--- config.mk ---
export PLATFORM = asap7
export DESIGN_NAME = reg_file_param
export DESIGN_NICKNAME = d
export VERILOG_FILES = /design/src/rtl/reg_file_param.sv
export SDC_FILE = /design/constraint.sdc
export NUM_CORES = 2
export LEC_CHECK = 0
export BUFFER_PORTS_ARGS = -buffer_cell BUFx4_ASAP7_75t_R
export CELL_PAD_IN_SITES_DETAIL_PLACEMENT = 1
export CELL_PAD_IN_SITES_GLOBAL_PLACEMENT = 1
export CORE_UTILIZATION = 55
export CORNER = BC
export DETAILED_ROUTE_END_ITERATION = 6
export PLACE_DENSITY_LB_ADDON = 0.1
export RECOVER_POWER = 100
export SLEW_MARGIN = 5
export SYNTH_ARGS = -nofsm -noshare
export SYNTH_HDL_FRONTEND = slang
export SYNTH_SLANG_ARGS = --single-unit
--- constraint.sdc ---
# times in ps, capacitances in fF
create_clock -name clk -period 420 [get_ports clk]
set_input_delay 63 -clock clk [delete_from_list [all_inputs] [get_ports clk]]
set_output_delay 63 -clock clk [all_outputs]
set_load 1 [all_outputs]
--- src/rtl/reg_file_param.sv ---
// Parametrised CPU register file: byte-enabled write port, NUM_RD combinational
// read ports, optional hardwired zero register, write bypass and sequenced clear.
module reg_file_param #(
  parameter int DATA_W  = 32,
  parameter int ADDR_W  = 5,
  parameter int NUM_RD  = 2,
  parameter int ZERO_R0 = 1,
  parameter int BYPASS  = 1
) (
  input  logic                       clk,
  input  logic                       reset,
  input  logic [NUM_RD*ADDR_W-1:0]   r_addr,
  output logic [NUM_RD*DATA_W-1:0]   r_data,
  input  logic                       w_en,
  input  logic [ADDR_W-1:0]          w_addr,
  input  logic [DATA_W-1:0]          w_data,
  input  logic [DATA_W/8-1:0]        w_be,
  output logic                       w_ready,
  input  logic                       clear_req,
  output logic                       busy,
  output logic                       clear_done
);

  localparam int DEPTH = 1 << ADDR_W;
  localparam int BE_W  = DATA_W / 8;
  localparam logic [ADDR_W:0] LAST_IDX = (ADDR_W + 1)'(DEPTH - 1);

  typedef enum logic {
    S_IDLE,
    S_CLEAR
  } state_t;

  state_t            state;
  state_t            state_nxt;
  logic [ADDR_W:0]   clr_cnt;
  logic [DATA_W-1:0] mem [DEPTH];
  logic              clr_last;
  logic              wr_accept;
  logic              wr_commit;

  function automatic logic [DATA_W-1:0] merge_bytes(input logic [DATA_W-1:0] old_v,
                                                    input logic [DATA_W-1:0] new_v,
                                                    input logic [BE_W-1:0]   be);
    logic [DATA_W-1:0] res;
    res = old_v;
    for (int j = 0; j < BE_W; j++) begin
      if (be[j]) res[8*j +: 8] = new_v[8*j +: 8];
    end
    return res;
  endfunction

  assign clr_last  = (state == S_CLEAR) && (clr_cnt == LAST_IDX);
  assign wr_accept = w_en && w_ready;
  // Writes to entry 0 are still handshaken when it is hardwired, just dropped.
  assign wr_commit = wr_accept && !((ZERO_R0 != 0) && (w_addr == '0));

  // NOTE: every output of a combinational block gets a default first so no latch is inferred.
  always_comb begin
    state_nxt = state;
    w_ready   = 1'b0;
    busy      = 1'b0;
    unique case (state)
      S_IDLE: begin
        w_ready = 1'b1;
        if (clear_req) state_nxt = S_CLEAR;
      end
      S_CLEAR: begin
        busy = 1'b1;
        if (clr_last) state_nxt = S_IDLE;
      end
      default: state_nxt = S_IDLE;
    endcase
  end

  // NOTE: sequential state uses non-blocking assignments so every flop samples pre-edge values.
  always_ff @(posedge clk) begin
    if (reset) begin
      state      <= S_IDLE;
      clr_cnt    <= '0;
      clear_done <= 1'b0;
    end else begin
      state      <= state_nxt;
      clear_done <= clr_last;
      // Holding the counter at 0 in IDLE is the same as loading it on clear_req.
      if (state == S_IDLE) clr_cnt <= '0;
      else                 clr_cnt <= clr_cnt + 1'b1;
    end
  end

  // NOTE: the array is reset on purpose (reset must zero every entry), which keeps it in flops.
  always_ff @(posedge clk) begin
    if (reset) begin
      for (int i = 0; i < DEPTH; i++) mem[i] <= '0;
    end else if (state == S_CLEAR) begin
      mem[clr_cnt[ADDR_W-1:0]] <= '0;
    end else if (wr_commit) begin
      mem[w_addr] <= merge_bytes(mem[w_addr], w_data, w_be);
    end
  end

  for (genvar k = 0; k < NUM_RD; k++) begin : g_rd
    logic [ADDR_W-1:0] ra;
    logic [DATA_W-1:0] raw;
    logic [DATA_W-1:0] fwd;

    assign ra  = r_addr[k*ADDR_W +: ADDR_W];
    assign raw = mem[ra];
    assign fwd = ((BYPASS != 0) && wr_commit && (ra == w_addr))
                 ? merge_bytes(raw, w_data, w_be) : raw;
    assign r_data[k*DATA_W +: DATA_W] = ((ZERO_R0 != 0) && (ra == '0)) ? '0 : fwd;
  end

endmodule

### Yosys cells after proc, flatten, opt, wreduce, memory -nomap -nowiden

Memory sizes are Yosys's and may differ from the RTL's.
Index checks and enable logic that the tools add are counted.

* register bits: 8
* memory bits (writable): 1024
* bits of input ports: 55
* output and inout bits: 67
* word-level logic and storage cells: 76
* memories: 1

* $add $sub $neg: 1
* eq/ne operators: 7
* multiplexer cells: 47
* bitwise logic cells: 1
* reductions and logical operators: 16

Memory list
* mem: words 32, width 32, read ports 2, clocked after Yosys merged registers in 0, write ports 32, RTL line 36 `logic [DATA_W-1:0] mem [DEPTH];`

Operator list (number)
* 2-to-1 mux 32 bit: 6
* 2-to-1 mux 8 bit: 24
* OR reduction 32 bit: 2
* != test 4 bit, second input constant: 4
* zero test 5 bit: 3
* 2-to-1 mux 1 bit: 13
* equality test 5 bit: 2
* 2-to-1 mux 5 bit: 2
* AND reduction 2 bit: 4
* adder 6 x 1 -> 6 bit, second input constant: 1
* equality test 6 x 5 -> 1 bit, second input constant: 1
* logical AND 1 bit: 5
* 2-to-1 mux 4 bit: 1
* one-hot mux 1 bit (2 select lines): 1
* OR reduction 2 bit: 1
* zero test 1 bit: 1
* inverter 1 bit: 1

### Depth between registers and ports, before layout

* depth in word-level cells: 10
* gate-level depth with buffers: 10
* mapped depth without buffers: 6

### Worst setup path after synthesis

OpenSTA, ideal clock, no wires.

* kind: in2out
* start: input port r_addr[5]
* end: output port r_data[41]
* arrival time: 263.7 ps
* required time: 357.0 ps
* slack: 93.3 ps
* stages: 8
* path buffers: 5
* path through: BUFx2 > BUFx2 > BUFx2 > BUFx2 > OR5x1 > BUFx2 > AND2x2 > AO221x1

* word-level cells in the longest chain between the ends: 4
* elaborated cells between the ends (all ways): 7
* classes of those cells: eq/ne: 1; mux: 3; reduce/logical: 2; memory: 1

Ends and longest elaborated chain
* start, declared: RTL line 12 `input logic [NUM_RD*ADDR_W-1:0] r_addr,`
* memory (32 x 32 bit) or equality test 5 bit (tied branches)
* 2-to-1 mux 8 bit or logical AND 1 bit (tied branches): RTL line 47, 108
* 2-to-1 mux 32 bit: RTL line 109 `? merge_bytes(raw, w_data, w_be) : raw;`
* 2-to-1 mux 32 bit (*): RTL line 110 `assign r_data[k*DATA_W +: DATA_W] = ((ZERO_R0 != 0) && (ra == '0)) ? '0 : fwd;`
* end, declared: RTL line 13 `output logic [NUM_RD*DATA_W-1:0] r_data,`

Mark *: on every way between the ends. The rest lies on a longest branch, timed or not.

==> results.md <==
* Outcome: finished with violations
* Failing checks: negative setup slack
* Layout Nets at 7538
* Slew HR at 5.52%
* Number of global-route vias before repair at 68800
* Maxcap violations at 0
* Syn Inst Count at 7877
* Pre-CTS setup slack at -2.95 ps
* Hold Violations, Final at 0
* Total grt overflow at 0
* Layout Utilization at 56.1%
* Post-CTS Setup Bufs at 0
* Most frequent cells after synthesis: DFFHQNx1, AO21x1, OA21x2, BUFx2, NAND2x1
* Cell Chain, Critical Path: BUFx12 > INVx1 > AND4x1 > BUFx6f > NAND2x1 > BUFx2 > OAI21x1
* Setup violators final at 170
* Achievable Freq at 2.29 GHz
* RSZ-0062 raised after global routing: true
* Cell taking the most area after synthesis: DFFHQNx1
* Share of cells above drive strength 1 at 34.0%
* Core Region at 1730 sq um
* Layout area overhead at 1.50%
* Unique cell type count in the Yosys netlist at 45
* Lkg Pwr at 0.666 uW
* Largest cells by area after synthesis: DFFHQNx1, OA21x2, AOI21x1, OA211x2, AO21x1
* Die area at 1910 sq um
* Detailed-route vias per instance at 10.3
* H-tree levels at 2
* IO Pins at 122
* Height of the chip at 43.7 microns
* Post-route ant nets at 0
* Final HPWL DP at 23.7 mm
* Peak supply drop at 4.96 mV
* Pins Over Slew Limit at 0
* Row count at 154
* Critical path data required time at 492 ps
* Initial Util at 55.3%
* CTS sink count at 1032
* Period Utilization, post-route at 104%
* Clock skew at 9.70 ps
* Most frequent cell after synthesis: DFFHQNx1
* WP data arrival at 509 ps
* Overall routing resource usage at 20.9%
* Crit. End Element: flop
* Initial DRT Pass Iterations at 5
* Main synth FF type: DFFHQNx1
* Pwr/cell area at 8730 nW/um^2
* IO buf count at 121
* Clk slew on worst S/H paths at 15 ps
* WL/cell at 4.40 microns
* Crit path max fanout at 73
* Slowest CP cell: AND4x1
* Placer Congestion at 0.645
* CTS max path bufs at 3
* DRC errors left at 0
* Final wirelength at 34.8 mm
* First-pass GRT wire length at 47.5 mm
* Antenna diodes at 0
* Sequential cell area fraction in the yosys report at 31.4%
* Net Count, Synth at 7932
* Mean Syn Cell Area at 0.121 sq um
* Detailed-route via count at 81300
* Die Width at 43.7 microns
* CP peak stage delay at 91 ps
* Final min period at 437 ps
* Worst slew pin tran at 302 ps
* Cell Area, Synth at 957 sq um
* Inserted Clock Buffers at 56
* CP Class: in -> reg
* CTS tree: built
* Root Driver: BUFx8
* Startpoint types: input pin
* Top cell type's share of synthesized area at 31.4%
* First DRT Iteration DRCs at 2563
* Pin count of the biggest net entering global routing at 128
* Hold Crit Class: in -> reg
* Async SR Flop Fraction at 0%
* Worst-Skew Late Latency at 90 ps
* #FFs+latches synth at 1032
* Synth warn at 1
* Final setup slack of the worst path at -16.7 ps
[state kept, by name, summed over array words and instances (netlist names)]
signal      cells
clear_done      1
clr_cnt         6
mem          1024
state           1
[where the power goes]
group          total, uW  switching, uW  internal [uW]
Clock               3240           1450           1790
Combinational       1500            884            618
Sequential          3730           15.4           3720
[repair_timing]
action                                  4_1_cts  5_1_grt
gates resized for setup                       4        5
hold endpoints to repair                      1        0
hold buffers                                  1        0
gates cloned                                  0        0
endpoints found under the setup margin        7        8
[critical path, delay by kind of cell]
kind | cells | cell delay (ps)
compound gates | 1 | 19
buf+inv | 4 | 168
simple gates | 2 | 155
[cell families after synthesis]
group | Yosys count | synth area share (%)
simple gates | 2163 | 20.4
buf+inv | 1328 | 9.29
xor+xnor | 13 | 0.218
compound gates | 3341 | 38.6
flops | 1032 | 31.4
[cell usage in the layout (no fill, tap or decap), types with 8 or more instances in the layout]
master	instances
DFFHQNx1	1031
AO21x1	754
OA21x2	749
NAND2x1	647
AOI21x1	608
OA211x2	589
AND2x2	452
INVx1	437
OR3x1	284
NOR2x1	274
OAI21x1	234
AND4x1	208
BUFx3	198
AND3x1	168
AOI22x1	148
BUFx4	116
AO221x1	97
BUFx6f	83
OA33x2	82
BUFx16f	53
OR2x2	51
BUFx2	34
AO22x1	28
NAND2x2	28
AO222x2	22
OR4x1	18
XNOR2x2	12
AND5x1	12
AOI211x1	12
BUFx24	12
BUFx12	11
NOR2x2	10
BUFx4f	10
INVx3	9
AO33x2	8
[path summary, 6_finish.rpt]
check / startpoint / to / slack (ps) / cells after the start
setup / recovery: reset / mem[16][5] / -17 / 7
hold / removal: reset / mem[28][30] / 4 / 3
setup reg to reg: state / mem[8][7] / 3 / 6
hold reg to reg: mem[0][29] / mem[0][29] / 37 / 1
[metrics by stage]
step | instance area, sq um | std cells | setup TNS [ps] | total power (uW) | hold WS, ps
after floorplan | 957 | 7877 | 0 | 5000 | 35.9
after detailed placement | 945 | 7809 | -80.4 | 5330 | 37.0
after CTS | 972 | 7914 | 0 | 8430 | 0.761
after global placement | 945 | 7809 | 0 | 5320 | 37.0
final | 971 | 7915 | -1042 | 8480 | 3.67
after global routing | 971 | 7915 | -0.0455 | 8580 | 1.98
[cell type report]
cell class                      instances  area [sq um]
Fill cell                           12200           760
Clock buffer                           92          26.1
Multi-Input combinational cell       5517           567
Sequential cell                      1032           301
Inverter                              441          19.4
Clock inverter                         12          1.04
Timing Repair Buffer                  435          45.5
Tap cell                              386          11.3
[metal layers]
metal | routed length (microns) | up-vias | global-route usage (%)
M5 | 1310 | 90 | 4.69
M3 | 16200 | 7625 | 41.3
M1 | - | 27200 | -
M7 | 11 | - | 0.0694
M6 | 252 | 4 | 1.08
M4 | 6000 | 967 | 8.77
M2 | 11100 | 45400 | 46.9
Note: power is estimated with default switching activity, not from simulation.
